## config.mk

```make
export PLATFORM = ihp-sg13g2
export DESIGN_NAME = coletor_digitos
export DESIGN_NICKNAME = d
export VERILOG_FILES = /design/src/rtl/fechadura_pkg.sv /design/src/rtl/coletor_digitos_temporizador.sv /design/src/rtl/coletor_digitos.sv
export SDC_FILE = /design/constraint.sdc
export NUM_CORES = 1
export LEC_CHECK = 0
export BUFFER_PORTS_ARGS = -buffer_cell sg13g2_buf_2
export CAP_MARGIN = 15
export CORE_UTILIZATION = 55
export DETAILED_ROUTE_END_ITERATION = 16
export HOLD_SLACK_MARGIN = 0.15
export PLACE_DENSITY_LB_ADDON = 0.12
export SYNTH_ARGS = -nofsm -noshare
export SYNTH_HDL_FRONTEND = slang
export SYNTH_HIERARCHICAL = 1
export SYNTH_SLANG_ARGS = --single-unit
```

## constraint.sdc

```tcl
create_clock -name clk -period 4.2 [get_ports clk]
set_input_delay 0.84 -clock clk [delete_from_list [all_inputs] [get_ports clk]]
set_output_delay 0.84 -clock clk [all_outputs]
set_load 0.005 [all_outputs]
```

## src/rtl/fechadura_pkg.sv

```systemverilog
// Shared lock types: keypad entry packet, key-code constants and FSM state enums
// for the digit collector and the lock control unit.
package fechadura_pkg;

   localparam int unsigned SENHA_DIGITS = 20;

   localparam logic [3:0] KEY_ENTER    = 4'hA;
   localparam logic [3:0] KEY_CANCEL   = 4'hB;
   localparam logic [3:0] CODE_EXPIRED = 4'hE;
   localparam logic [3:0] CODE_EMPTY   = 4'hF;

   // digits[0] is the newest digit and sits in the least-significant nibble
   typedef struct packed {
      logic [SENHA_DIGITS-1:0][3:0] digits;
   } senhaPac_t;

   localparam senhaPac_t PACOTE_VAZIO = senhaPac_t'({SENHA_DIGITS{CODE_EMPTY}});

   typedef enum logic [1:0] {
      IDLE,
      COLETANDO,
      EMITIR
   } coletor_estado_t;

   typedef enum logic [2:0] {
      FECH_TRANCADA,
      FECH_AGUARDA_SENHA,
      FECH_VERIFICA,
      FECH_ABERTA,
      FECH_BLOQUEADA
   } fechadura_estado_t;

   function automatic senhaPac_t pacote_codigo(input logic [3:0] codigo);
      senhaPac_t p;
      p = PACOTE_VAZIO;
      p.digits[0] = codigo;
      return p;
   endfunction

endpackage

```

## src/rtl/coletor_digitos_temporizador.sv

```systemverilog
// Inactivity timer: counts enabled cycles since the last clear and flags the
// cycle in which the count reaches TIMEOUT_CYCLES-1.
module temporizador_inatividade #(
   parameter int unsigned TIMEOUT_CYCLES = 5000
) (
   input  logic clk,
   input  logic rst,
   input  logic clear,
   input  logic enable,
   output logic expired
);

   localparam logic [31:0] LIMITE = 32'(TIMEOUT_CYCLES - 1);

   logic [31:0] cnt;

   // NOTE: sequential state uses non-blocking assignments so every register samples pre-edge values.
   always_ff @(posedge clk or posedge rst) begin
      if (rst)         cnt <= '0;
      else if (clear)  cnt <= '0;
      else if (enable) cnt <= cnt + 32'd1;
   end

   assign expired = enable && (cnt == LIMITE);

endmodule

```

## src/rtl/coletor_digitos.sv

```systemverilog
// Keypad digit collector: assembles digit keys into a packet, terminated by
// enter, cancel or inactivity timeout, and strobes the packet out for one cycle.
module coletor_digitos
   import fechadura_pkg::*;
#(
   parameter int unsigned TIMEOUT_CYCLES = 5000,
   parameter int unsigned MAX_DIGITS     = SENHA_DIGITS
) (
   input  logic       clk,
   input  logic       rst,
   input  logic       teclado_en,
   input  logic [3:0] key_code,
   input  logic       key_valid,
   output senhaPac_t  digitos_value,
   output logic       digitos_valid
);

   localparam logic [4:0] MAX_CNT = 5'(MAX_DIGITS);

   coletor_estado_t state, state_n;
   logic [4:0]      count, count_n;
   senhaPac_t       buffer, buffer_n, pacote_n;
   logic            emit_n;
   logic            tmr_clear, tmr_expired, key_accept;
   logic            is_digit, is_enter, is_cancel;

   assign is_digit  = key_valid && (key_code <= 4'd9);
   assign is_enter  = key_valid && (key_code == KEY_ENTER);
   assign is_cancel = key_valid && (key_code == KEY_CANCEL);

   // A full buffer swallows further digits without touching the timer.
   assign key_accept = (is_digit && (count < MAX_CNT)) || is_enter || is_cancel;
   assign tmr_clear  = !teclado_en || (state != COLETANDO) || key_accept;

   temporizador_inatividade #(
      .TIMEOUT_CYCLES(TIMEOUT_CYCLES)
   ) u_temporizador (
      .clk    (clk),
      .rst    (rst),
      .clear  (tmr_clear),
      .enable (state == COLETANDO),
      .expired(tmr_expired)
   );

   // NOTE: every always_comb output gets a default first, so no path can infer a latch.
   always_comb begin
      state_n  = state;
      count_n  = count;
      buffer_n = buffer;
      pacote_n = digitos_value;
      emit_n   = 1'b0;

      if (!teclado_en) begin
         state_n  = IDLE;
         count_n  = '0;
         buffer_n = PACOTE_VAZIO;
      end else begin
         unique case (state)
            IDLE: begin
               if (is_digit) begin
                  buffer_n = pacote_codigo(key_code);
                  count_n  = 5'd1;
                  state_n  = COLETANDO;
               end else if (is_enter) begin
                  pacote_n = PACOTE_VAZIO;
                  emit_n   = 1'b1;
                  state_n  = EMITIR;
               end else if (is_cancel) begin
                  pacote_n = pacote_codigo(KEY_CANCEL);
                  buffer_n = PACOTE_VAZIO;
                  count_n  = '0;
                  emit_n   = 1'b1;
                  state_n  = EMITIR;
               end
            end
            COLETANDO: begin
               if (is_digit) begin
                  if (count < MAX_CNT) begin
                     buffer_n.digits = {buffer.digits[SENHA_DIGITS-2:0], key_code};
                     count_n         = count + 5'd1;
                  end
               end else if (is_enter) begin
                  pacote_n = buffer;
                  emit_n   = 1'b1;
                  state_n  = EMITIR;
               end else if (is_cancel) begin
                  pacote_n = pacote_codigo(KEY_CANCEL);
                  buffer_n = PACOTE_VAZIO;
                  count_n  = '0;
                  emit_n   = 1'b1;
                  state_n  = EMITIR;
               end else if (tmr_expired) begin
                  pacote_n = pacote_codigo(CODE_EXPIRED);
                  buffer_n = PACOTE_VAZIO;
                  count_n  = '0;
                  emit_n   = 1'b1;
                  state_n  = EMITIR;
               end
            end
            EMITIR: begin
               count_n = '0;
               state_n = IDLE;
            end
            default: state_n = IDLE;
         endcase
      end
   end

   always_ff @(posedge clk or posedge rst) begin
      if (rst) begin
         state         <= IDLE;
         count         <= '0;
         buffer        <= PACOTE_VAZIO;
         digitos_value <= PACOTE_VAZIO;
         digitos_valid <= 1'b0;
      end else begin
         state         <= state_n;
         count         <= count_n;
         buffer        <= buffer_n;
         digitos_value <= pacote_n;
         digitos_valid <= emit_n;
      end
   end

endmodule

```

After elaboration in Yosys (flattened, before gate mapping)
Index checks and enable logic that the tools add are counted.
- output and inout bits: 81
- word-level logic and storage cells: 133
- input bits: 8
- flip-flop bits (word level): 200
- $add $sub $neg: 2
- mux-type cells: 48
- reductions and logical operators: 17
- magnitude comparators: 2
- equality and inequality tests: 20
- operators by type and width (kind ; count):
    $mux 80 ; 16
    $pmux 80 s2 ; 2
    $mux 32 ; 2
    $mux 5 ; 9
    $add 32x1->32 const B ; 1
    $eq 32x13->1 const B ; 1
    $ne 4x4->1 const B ; 5
    $reduce_and 6->1 ; 3
    $mux 2 ; 8
    $ne 5x5->1 const B ; 3
    $pmux 5 s3 ; 1
    $eq 4x4->1 const B ; 2
    $mux 1 ; 8
    $ne 3x3->1 const B ; 2
    $add 5x1->5 const B ; 1
    $logic_and 1x1->1 ; 5
    $lt 5x5->1 const B ; 1
    $le 4x4->1 const B ; 1
    $logic_or 1x1->1 ; 4
    $ne 2x2->1 const B ; 2
    $ne 4x1->1 const B ; 1
    $pmux 2 s2 ; 1
    $reduce_bool 2->1 ; 2
    $ne 3x1->1 const B ; 1
    7 further kinds ; 7

Depth between registers and ports, before layout
Gate-level depths: netlist (run 1).
- depth after elaboration: 8
- mapped depth: 12
- mapped depth without buffers: 10

Cells and area by module
Netlist (run 1), hierarchy kept.
- by module, submodules not included (module ; area an instance (um^2) ; times used ; cells each ; sequential area each (um^2)):
    coletor_digitos ; 14019.8 ; 1 ; 760 ; 8230.1
    temporizador_inatividade ; 3298.6 ; 1 ; 196 ; 1567.6

Worst setup path before layout (run 1)
Ideal clock, no wire load.
- path type: in2reg
- from: input key_code[2]
- to: register buffer[2] in the netlist's numbering
- arrival time: 1814 ps
- setup time: 122 ps
- path slack: 2265 ps
- data required time: 4078 ps
- stages: 7
- path buffers: 2
- cells stage by stage: o21ai_1 a21o_1 a21oi_2 a221oi_1 buf_8 buf_16 mux2_1
- word-level cells in the longest chain between the ends: 7
- elaborated cells between the ends (all ways): 19
- classes of those cells: order compare: 1; eq/ne: 7; mux: 7; reduce/logical: 4
- RTL lines (item ; RTL line ; RTL):
    from (decl) ; coletor_digitos.sv:12 ; input logic [3:0] key_code,
    $eq 4x4->1 ; coletor_digitos.sv:29 ; assign is_cancel = key_valid && (key_code == KEY_CANCEL);
    $logic_and 1x1->1 ; coletor_digitos.sv:29 ;
    $mux 80 ; coletor_digitos.sv:86 ; end else if (is_cancel) begin
    $mux 80 ; coletor_digitos.sv:82 ; end else if (is_enter) begin
    $mux 80 ; coletor_digitos.sv:77 ; if (is_digit) begin
    $pmux 80 s2 ; coletor_digitos.sv:58 ; unique case (state)
    $mux 80 ; coletor_digitos.sv:53 ; if (!teclado_en) begin
    to (signal assigned) ; coletor_digitos.sv:119 ; buffer <= buffer_n;
    to (decl) ; coletor_digitos.sv:22 ; senhaPac_t buffer, buffer_n, pacote_n;
Parallel ways exist; a longest one is shown, timed or not. The select of a mux whose other input is x is not followed.
A chain may end at the register's enable or synchronous reset.

Worst setup path in the final report (run 1)
- from: register state[1]
- to: register buffer[67] in the netlist's numbering
- word-level cells in the longest chain between the ends: 4
- elaborated cells between the ends (all ways): 12
- classes of those cells: eq/ne: 7; mux: 2; reduce/logical: 3
- RTL lines (item ; RTL line ; RTL):
    from (decl) ; coletor_digitos.sv:20 ; coletor_estado_t state, state_n;
    from (signal assigned) ; coletor_digitos.sv:117 ; state <= state_n;
    $eq 2x1->1 ; coletor_digitos.sv:41 ; .enable (state == COLETANDO),
    $logic_and 1x1->1 ; coletor_digitos_temporizador.sv:24 ; assign expired = enable && (cnt == LIMITE);
    net tmr_expired ; coletor_digitos.sv:24 ; logic tmr_clear, tmr_expired, key_accept;
    $ne 5x5->1 (no source line) ; n/a ;
    $reduce_and 6->1 (no source line) ; n/a ;
The timed path passes the listed nets, and every way through them passes these cells.

==> results of run 1 <==
synth_stat cells:
| library cell | n | area (µm²) |
|---|---|---|
| a21oi_1 | 15 | 136 |
| nor3_1 | 9 | 81.6 |
| nand4_1 | 12 | 131 |
| and4_1 | 6 | 87.1 |
| buf_4 | 4 | 58.1 |
| nand2b_2 | 1 | 14.5 |
| a22oi_1 | 1 | 10.8 |
| buf_1 | 26 | 189 |
| a21o_1 | 2 | 25.4 |
| nor3_2 | 4 | 65.3 |
| xor2_1 | 5 | 72.6 |
| buf_2 | 20 | 181 |
| nand2_1 | 174 | 1260 |
| dfrbpq_1 | 200 | 9800 |
| nor2b_1 | 13 | 118 |
| and2_1 | 79 | 717 |
| buf_8 | 3 | 70.8 |
| and3_1 | 4 | 50.8 |
| a221oi_1 | 1 | 14.5 |
| or2_1 | 1 | 9.07 |
| nor2_2 | 1 | 10.9 |
| xnor2_1 | 5 | 72.6 |
| a21oi_2 | 1 | 14.5 |
| nor2_1 | 31 | 225 |
| or3_1 | 10 | 127 |
| mux2_1 | 93 | 1690 |
| nand3_1 | 10 | 90.7 |
| o21ai_1 | 102 | 925 |
| inv_1 | 100 | 544 |
| nor4_2 | 1 | 21.8 |
| nor4_1 | 9 | 98.0 |
| nand2b_1 | 5 | 45.4 |
| buf_16 | 8 | 363 |
flip-flops by register name (all words and copies together), names as in the netlist:
| name | cells |
|---|---|
| buffer | 80 |
| count | 5 |
| digitos_valid | 1 |
| digitos_value | 80 |
| state | 2 |
| u_temporizador/cnt | 32 |
cells by family (layout without fill, tap and decap cells):
group | count (synthesis) | count (layout)
multiplexers | 93 | 93
AO/OA/AOI/OAI | 122 | 122
AND/OR/NAND/NOR | 370 | 370
buffers and inverters | 161 | 349
XOR/XNOR | 10 | 10
flip-flops | 200 | 200
layer usage:
layer / global-route usage (%) / vias up / part of all wire [%]
Metal2: 19.1 / 2871 / 55
Metal1: - / 3625 / -
Metal3: 12.8 / 67 / 44
Metal4: 0.0979 / 0 / 1.3
Metal5: 0 / - / 0
final timing paths:
kind / from / to / slack, ps / cells after the start
setup / recovery: state[1] / buffer[67] / 1510 / 13
hold reg to reg: digitos_value[41] / digitos_value[41] / 280 / 2
max in group asynchronous: rst / buffer[19] / 2360 / 6
min in group asynchronous: rst / u_temporizador/cnt[2] / 740 / 2
hold / removal: digitos_value[41] / digitos_value[41] / 280 / 2
setup reg to reg: state[1] / buffer[67] / 1510 / 13
per-stage QoR:
stage | util [%] | hold slack [ps] | total power [mW] | setup WS, ps | instance area [µm²]
after floorplan | - | 262 | 2.73 | 296 | 17300
after global placement | 58.5 | 272 | 2.72 | 1490 | 18000
after detailed placement | 58.5 | 276 | 2.73 | 1410 | 18000
after CTS | 63.5 | 283 | 4.43 | 1500 | 19600
after global routing | 63.5 | 288 | 4.51 | 1220 | 19600
final | 63.5 | 279 | 4.40 | 1510 | 19600
report_power, final:
| part | internal, mW | total (mW) | switching [mW] |
|---|---|---|---|
| Sequential | 2.59 | 2.59 | 0.00412 |
| Clock | 1.14 | 1.70 | 0.566 |
| Combinational | 0.0437 | 0.110 | 0.0661 |
| Total | 3.77 | 4.40 | 0.637 |
area by class of cell:
cell class	instances	area [µm²]
clock buffer	49	1500
clock inverter	8	43.5
fill	1523	11200
inverter	100	544
multi-input combinational	595	6110
sequential	200	9800
timing repair buffer	192	1550
worst max-delay path, cell delays in order, from the launching register on:
cell	delay, ps
dfrbpq_1	210
inv_1	60
nand2_1	120
inv_1	180
nand3_1	160
nor4_1	250
nand2_1	110
o21ai_1	80
a21oi_2	160
a221oi_1	300
buf_1	250
buf_1	240
buf_1	250
mux2_1	210
==> impl_metrics.env, run 1 <==
export IMPL_fmax_ghz=0.372
export IMPL_power_density_nw_per_um2=225
export IMPL_synth_compound_area_share_pct=6.51
export IMPL_mostFrequentLayoutCells="200 x dfrbpq_1, 174 x nand2_1, 108 x inv_1"
export IMPL_die_h_um=212
export IMPL_stdcell_count=1144
export IMPL_worstHoldPathType="register to register"
export IMPL_timing_final_crit_share_pct=64.0
export IMPL_critPathCaptureType="register"
export IMPL_p_leak_nw=815
export IMPL_yosys_warnings=4
export IMPL_dr_wl_metal4_um=339
export IMPL_rsz0062_at_grt="no"
export IMPL_diodes=0
export IMPL_drc=0
export IMPL_grt_pass1_wl_um=42500
export IMPL_status="finished, violations left"
export IMPL_worst_path_max_fanout=8
export IMPL_cts_root_buf="buf_8"
export IMPL_synth_comb_area_leader="simple AND/OR/NAND/NOR gates"
export IMPL_synth_cell_types=33
export IMPL_overflow=0
export IMPL_antenna_found_initial=0
export IMPL_via_count=6563
export IMPL_cts_repair_resized=0
export IMPL_cts_buffers=49
export IMPL_viasPerCell=5.74
export IMPL_metal3_length_um=11500
export IMPL_clock_skew_ps=11.8
export IMPL_final_nets=1146
export IMPL_htree_num_levels=5
export IMPL_synthCells=956
export IMPL_syn_avg_cell_area_um2=18.1
export IMPL_synthMuxAreaShare_pct=9.74
export IMPL_cts_hold_buf=0
export IMPL_synth_fp_nets=964
export IMPL_crit_required_ps=4450
export IMPL_drv_fanout=1
export IMPL_startpoint_type="register"
export IMPL_wl_per_cell_um=22.8
export IMPL_track_usage_pct=7.82
export IMPL_tns_ps=0
export IMPL_tritoncts="done"
export IMPL_rows=46
export IMPL_cp_arrival_ps=2940
export IMPL_final_common_cell="dfrbpq_1"
export IMPL_ir_worst_vdd_mv=3.73
export IMPL_slew_headroom_pct=74.5
export IMPL_max_slew_worst_pin_slew_ps=638
export IMPL_antenna_left=0
export IMPL_ys_seq_area_share_pct=56.6
export IMPL_syn_area_um2=17300
export IMPL_port_buffers=88
export IMPL_crit_type="register to register"
export IMPL_fp_dieW_um=212
export IMPL_cts_setup_buffers=0
export IMPL_totalWireLength_um=26000
export IMPL_clkTransAtPathRegs_ps=30
export IMPL_area_growth_pct=12.9
export IMPL_ios=89
export IMPL_grt_max_degree=17
export IMPL_dp_cells=1087
export IMPL_insertion_delay_ps=380
export IMPL_clock_path_buffers=3
export IMPL_final_hold_violation_count=0
export IMPL_synthSimpleGateAreaFrac_pct=18.2
export IMPL_setup_viol=0
export IMPL_cts_sinks=200
export IMPL_drive_gt1_share_pct=12.7
export IMPL_violations="max-fanout violations"
export IMPL_grt_pass1_vias=6892
export IMPL_core_area_um2=30800
export IMPL_maxCapViolCount=0
export IMPL_ys_ff_latch=200
export IMPL_dpl_hpwl_um=19400
export IMPL_synthXorXnorAreaFrac_pct=0.838
export IMPL_taps=0
export IMPL_detail_route_first_pass_iterations=4
export IMPL_gp_congestion=0.465
export IMPL_drtIter0Drc=326
export IMPL_slew_violations=0
export IMPL_wl_metal2_um=14200
export IMPL_die_area_um2=45100
export IMPL_layout_min_cycle_time_ps=2690
export IMPL_initial_utilization_pct=56.2
Note: power is estimated with default switching activity, not from simulation.
==> inputs of run 2 (changes only) <==
- ABC_AREA: unset -> 1
- CORE_UTILIZATION: 55 -> 54
- clock period: 4.2 -> 2.4 ns (I/O delays scaled with it)
==> run 2 against run 1 <==
Effect of this change: the run still ends with max-fanout violations unresolved; core utilization fell by 1.4 points; synthesized cell count rose by 28%; final cell count rose by 26%; clock skew rose by 3.2 ps; critical path type unchanged.
==> impl_metrics.env, run 2 <==
export IMPL_status="finished, violations left"
export IMPL_violations="max-fanout violations"
export IMPL_synth_cell_types=26
export IMPL_slew_headroom_pct=89.8
export IMPL_ys_seq_area_share_pct=53.0
export IMPL_worst_path_buf_inv=4
export IMPL_syn_avg_cell_area_um2=15.0
export IMPL_overflow=0
export IMPL_wl_per_cell_um=21.0
export IMPL_path_cells="inv_2 -> nor2_2 -> nand3_1 -> nor4_1 -> buf_1 -> a21oi_1 -> nand2_1 -> nand2_1 -> nand2_1 -> buf_1 -> buf_1 -> nand3_1 -> nand2_1"
export IMPL_initial_utilization_pct=55.2
export IMPL_p_leak_nw=890
export IMPL_cts_sinks=200
export IMPL_htree_num_levels=5
export IMPL_port_buffers=88
export IMPL_syn_area_um2=18500
export IMPL_drive_gt1_share_pct=18.4
export IMPL_yosys_area_top_type="dfrbpq_1"
export IMPL_critPathTopFamily="simple AND/OR/NAND/NOR gates"
export IMPL_yosys_warnings=4
export IMPL_synthXorXnorAreaFrac_pct=0.157
export IMPL_internal_power_mw=7.19
export IMPL_totalWireLength_um=30300
export IMPL_timing_final_crit_share_pct=77.9
export IMPL_cts_repair_resized=0
export IMPL_worstHoldPathType="register to register"
export IMPL_yosys_top_cells_area="dfrbpq_1 53%, nand2_1 8.0%, nor2_1 7.4%"
export IMPL_grt_max_degree=17
export IMPL_slew_violations=0
export IMPL_insertion_delay_ps=380
export IMPL_viasPerCell=5.42
export IMPL_max_slew_worst_pin_slew_ps=255
export IMPL_detail_route_first_pass_iterations=4
export IMPL_fin_ws_ps=529
export IMPL_worst_path_max_fanout=8
export IMPL_synth_comb_area_leader="simple AND/OR/NAND/NOR gates"
export IMPL_cts_setup_buffers=0
export IMPL_maxCapViolCount=0
export IMPL_crit_type="register to register"
export IMPL_fmax_ghz=0.535
export IMPL_switching_share_pct=16.5
export IMPL_synthSimpleGateAreaFrac_pct=29.4
export IMPL_drv_fanout=1
export IMPL_seq_power_share_pct=57.6
export IMPL_dp_cells=1386
export IMPL_rsz0062_at_grt="no"
export IMPL_tritoncts="done"
export IMPL_placed_area_um2=19200
export IMPL_startpoint_type="register"
export IMPL_synth_fp_nets=1236
export IMPL_tns_ps=0
export IMPL_ios=89
export IMPL_core_area_um2=33400
export IMPL_via_count=7827
export IMPL_cp_slowest_stage_delay_ps=240
export IMPL_clock_skew_ps=15.0
export IMPL_rows=48
export IMPL_cp_arrival_ps=2120
export IMPL_reg_top3="buffer x80, digitos_value x80, u_temporizador/cnt x32"
export IMPL_mostFrequentLayoutCells="204 x nand2_1, 201 x inv_1, 200 x dfrbpq_1"
export IMPL_pre_cts_ws_ps=534
export IMPL_gp_congestion=0.494
export IMPL_dpl_hpwl_um=23000
export IMPL_layout_min_cycle_time_ps=1870
export IMPL_critPathCaptureType="register"
export IMPL_synthCells=1228
export IMPL_ys_dominant_reg_cell="dfrbpq_1"
export IMPL_taps=0
export IMPL_clkTransAtPathRegs_ps=30
export IMPL_ys_ff_latch=200
export IMPL_crit_slowest_cell="dfrbpq_1"
export IMPL_area_growth_pct=12.4
export IMPL_synth_compound_area_share_pct=5.36
export IMPL_antenna_left=0
export IMPL_cts_buffers=49
export IMPL_power_density_nw_per_um2=414
export IMPL_nFillCells=1769
export IMPL_yosysTopAreaCellShare_pct=53.0
export IMPL_cts_hold_buf=0
export IMPL_synthMuxAreaShare_pct=0
export IMPL_die_h_um=220
export IMPL_total_power_mw=8.60
export IMPL_stdcell_area_um2=20800
export IMPL_cts_root_buf="buf_8"
export IMPL_grt_pass1_wl_um=49500
export IMPL_clock_path_buffers=3
export IMPL_p_clk_share_pct=34.7
export IMPL_grt_pass1_vias=8243
export IMPL_die_area_um2=48400
export IMPL_final_nets=1445
export IMPL_power_frac_comb_pct=7.7
export IMPL_stdcell_count=1443
export IMPL_diodes=0
export IMPL_setup_viol=0
export IMPL_synth_most_common_cell="nand2_1"
export IMPL_crit_required_ps=2650
export IMPL_track_usage_pct=8.46
export IMPL_drtIter0Drc=286
export IMPL_final_common_cell="nand2_1"
export IMPL_ir_worst_vdd_mv=7.42
export IMPL_antenna_found_initial=0
export IMPL_drc=0
export IMPL_fp_dieW_um=220
export IMPL_synth_common_cells="204 x nand2_1, 200 x dfrbpq_1, 194 x inv_1"
export IMPL_p_switching_mw=1.42
export IMPL_final_hold_violation_count=0
export IMPL_crit_path_frequent_cell="nand2_1"
-- run 2: cell types whose count changed after synthesis, moves of 30 or more --
| cell | change |
|---|---|
| and2_1 | -77 |
| inv_1 | +94 |
| mux2_1 | -93 |
| nand2_1 | +30 |
| nand2_2 | +93 |
| nand3_1 | +84 |
| nor2_1 | +157 |
-- run 2: final timing paths --
path | startpoint | end | slack, ps | cells after the start
min in group asynchronous | rst | u_temporizador/cnt[13] | 380 | 2
worst max-delay path | state[0] | buffer[69] | 530 | 13
worst min register to register | buffer[79] | buffer[79] | 280 | 2
worst min-delay path | buffer[79] | buffer[79] | 280 | 2
max in group asynchronous | rst | digitos_value[42] | 1350 | 5
worst max register to register | state[0] | buffer[69] | 530 | 13
-- run 2: power groups by stage --
| stage | clock network, mW | logic [mW] | registers, mW |
|---|---|---|---|
| floorplan | 0 | 0.389 | 4.99 |
| global placement | 0 | 0.680 | 4.99 |
| detailed placement | 0 | 0.686 | 4.99 |
| CTS | 3.03 | 0.691 | 4.95 |
| global route | 3.18 | 0.760 | 4.96 |
| finish | 2.99 | 0.665 | 4.95 |
-- run 2: through the flow --
step	hold WS [ps]	util [%]
detailed placement	279	57.4
floorplan	264	-
finish	285	62.1
global placement	274	57.4
CTS	287	62.1
global route	295	62.1
-- run 2: area by class of cell --
cell class | count | area (µm²) | area share (%)
clock buffer | 49 | 1500 | 7.25
clock inverter | 8 | 43.5 | 0.210
inverter | 199 | 1100 | 5.29
multi-input combinational | 762 | 6450 | 31.1
sequential | 200 | 9800 | 47.2
timing repair buffer | 225 | 1860 | 8.96
-- run 2: layer usage --
| metal | part of all wire, % | track usage [%] | wire length (µm) | vias up |
|---|---|---|---|---|
| Metal5 | 0.19 | 0 | 56 | - |
| Metal4 | 1.7 | 0 | 513 | 2 |
| Metal3 | 46 | 14.2 | 14100 | 78 |
| Metal2 | 52 | 20.2 | 15600 | 3413 |
| Metal1 | - | - | - | 4334 |
-- run 2: worst min-delay path, stage by stage (launching register included) --
cell      delay (ps)
dfrbpq_1         180
nand2_2           30
nand2_1           40
-- run 2: kinds of logic after synthesis --
family	count (synthesis)
AO/OA/AOI/OAI	109
XOR/XNOR	2
flip-flops	200
buffers and inverters	266
AND/OR/NAND/NOR	651
==> inputs of run 3 (changes only) <==
- ABC_AREA: 1 -> 0
- CORE_UTILIZATION: 54 -> 53
- clock period: 2.4 -> 1.6 ns (I/O delays scaled with it)
==> run 3 against run 2 <==
Effect of this change: the run ends with max-fanout violations, negative setup slack unresolved; cell area increased by 2.0%; combinational power decreased by 37%; sequential share of layout area decreased by 0.89 points; sequential power increased by 37%; flip-flop and latch count unchanged; hold slack got worse by 71 ps; first-iteration DRC count decreased by 31%; power increased by 36%; via count decreased by 12%; critical path type unchanged.
==> impl_metrics.env, run 3 (same netlist as run 1, synthesis figures left out) <==
export IMPL_crit_path_frequent_cell="nor4_2"
export IMPL_crit_slowest_cell="nand4_1"
export IMPL_track_usage_pct=8.19
export IMPL_final_common_cell="dfrbpq_1"
export IMPL_port_buffers=88
export IMPL_area_growth_pct=22.2
export IMPL_gp_congestion=0.480
export IMPL_total_power_mw=11.7
export IMPL_core_area_um2=32100
export IMPL_switching_share_pct=14.6
export IMPL_violations="max-fanout violations, negative setup slack"
export IMPL_via_count=6888
export IMPL_worst_path_max_fanout=6
export IMPL_cts_sinks=200
export IMPL_cts_hold_buf=0
export IMPL_seq_power_share_pct=58.1
export IMPL_overflow=0
export IMPL_maxCapViolCount=0
export IMPL_rows=47
export IMPL_clkTransAtPathRegs_ps=30
export IMPL_final_nets=1236
export IMPL_drive_gt1_share_pct=19.1
export IMPL_pre_cts_ws_ps=-164
export IMPL_p_clk_share_pct=38.3
export IMPL_max_slew_worst_pin_slew_ps=332
export IMPL_diodes=0
export IMPL_setup_viol=90
export IMPL_rsz0062_at_grt="yes"
export IMPL_ios=89
export IMPL_fmax_ghz=0.583
export IMPL_grt_pass1_vias=7351
export IMPL_grt_max_degree=17
export IMPL_slew_headroom_pct=86.8
export IMPL_power_frac_comb_pct=3.6
export IMPL_insertion_delay_ps=370
export IMPL_viasPerCell=5.58
export IMPL_antenna_found_initial=0
export IMPL_grt_pass1_wl_um=45400
export IMPL_path_cells="nor4_2 -> nand4_1 -> nor4_2 -> nand2_1 -> o21ai_1 -> a21oi_2 -> a221oi_1 -> buf_2 -> buf_8 -> buf_16 -> mux2_1"
export IMPL_worst_path_buf_inv=3
export IMPL_mostFrequentLayoutCells="198 x dfrbpq_1, 172 x nand2_1, 119 x buf_2"
export IMPL_dpl_hpwl_um=20900
export IMPL_multiInputGateArea_um2=6190
export IMPL_critPathTopFamily="simple AND/OR/NAND/NOR gates"
export IMPL_cp_arrival_ps=1970
export IMPL_crit_type="register to register"
export IMPL_layout_min_cycle_time_ps=1720
export IMPL_fin_ws_ps=-117
export IMPL_status="finished, violations left"
export IMPL_die_area_um2=46600
export IMPL_die_h_um=216
export IMPL_worstHoldPathType="input pin to register"
export IMPL_cts_root_buf="buf_8"
export IMPL_power_density_nw_per_um2=553
export IMPL_initial_utilization_pct=54.0
export IMPL_p_leak_nw=826
export IMPL_fp_dieW_um=216
export IMPL_drtIter0Drc=196
export IMPL_totalWireLength_um=28000
export IMPL_detail_route_first_pass_iterations=4
export IMPL_wl_per_cell_um=22.7
export IMPL_ir_worst_vdd_mv=30.8
export IMPL_antenna_left=0
export IMPL_cp_slowest_stage_delay_ps=190
export IMPL_reg_top3="buffer x80, digitos_value x80, u_temporizador/cnt x32"
export IMPL_final_hold_violation_count=0
export IMPL_p_switching_mw=1.71
export IMPL_slew_violations=0
export IMPL_htree_num_levels=5
export IMPL_cts_buffers=49
export IMPL_internal_power_mw=9.99
export IMPL_startpoint_type="register"
export IMPL_clock_path_buffers=3
export IMPL_taps=0
export IMPL_crit_required_ps=1850
export IMPL_critPathCaptureType="register"
export IMPL_drc=0
export IMPL_tritoncts="done"
export IMPL_register_area_um2=9800
export IMPL_nFillCells=1529
export IMPL_clock_skew_ps=6.18
export IMPL_drv_fanout=1
export IMPL_timing_final_crit_share_pct=107
run 3: final timing paths:
kind                            cells after the start                    from  slack, ps                      to
worst min register to register                      2       digitos_value[32]        280       digitos_value[32]
min in group asynchronous                           2                     rst        310  u_temporizador/cnt[15]
worst max-delay path                               11  u_temporizador/cnt[25]       -120              buffer[16]
worst max register to register                     11  u_temporizador/cnt[25]       -120              buffer[16]
max in group asynchronous                           4                     rst        840       digitos_value[68]
worst min-delay path                                3             key_code[0]        210               buffer[0]
run 3: routing by layer:
metal   part of all wire, %  global-route usage, %  wire length, µm  up-vias
Metal1                    -                      -                -     3807
Metal2                   54                   19.8            15000     3014
Metal3                   45                   13.5            12700       67
Metal4                  1.1                 0.0190              299        0
Metal5                    0                      0                0        -
run 3: metrics by stage:
| step | setup TNS (ps) | util [%] | instance area [µm²] | instances | hold WS, ps |
|---|---|---|---|---|---|
| floorplan | 0 | - | 17400 | 956 | 262 |
| global placement | -10880 | 59.5 | 19100 | 1163 | 271 |
| detailed placement | -10210 | 59.5 | 19100 | 1163 | 276 |
| CTS | -8090 | 65.4 | 21000 | 1235 | 186 |
| global route | -24870 | 66.0 | 21200 | 1234 | 193 |
| finish | -8420 | 66.0 | 21200 | 1234 | 214 |
run 3: timing repair:
item / in CTS / in global routing
pin swaps: 5 / 5
resized for setup: 26 / 25
setup endpoints to repair: 131 / 163
setup buffers: 16 / 2
run 3: worst min-delay path: cells and delay by family:
kind / cells / cell delay (ps)
mux: 1 / 100
buf+inv: 1 / 80
simple gates: 1 / 40
run 3: final cells by class:
type / instances / area share, %
Sequential cell: 200 / 46.3
Clock inverter: 8 / 0.206
Inverter: 100 / 2.61
Timing Repair Buffer: 282 / 14.5
Clock buffer: 49 / 7.11
Multi-Input combinational cell: 595 / 29.3
run 3: power by group through the flow:
stage	sequential, mW	clock, mW	combinational [mW]
floorplan	6.86	0	0.276
global placement	6.86	0	0.357
detailed placement	6.86	0	0.360
CTS	6.80	4.52	0.384
global route	6.80	4.75	0.453
finish	6.80	4.48	0.421
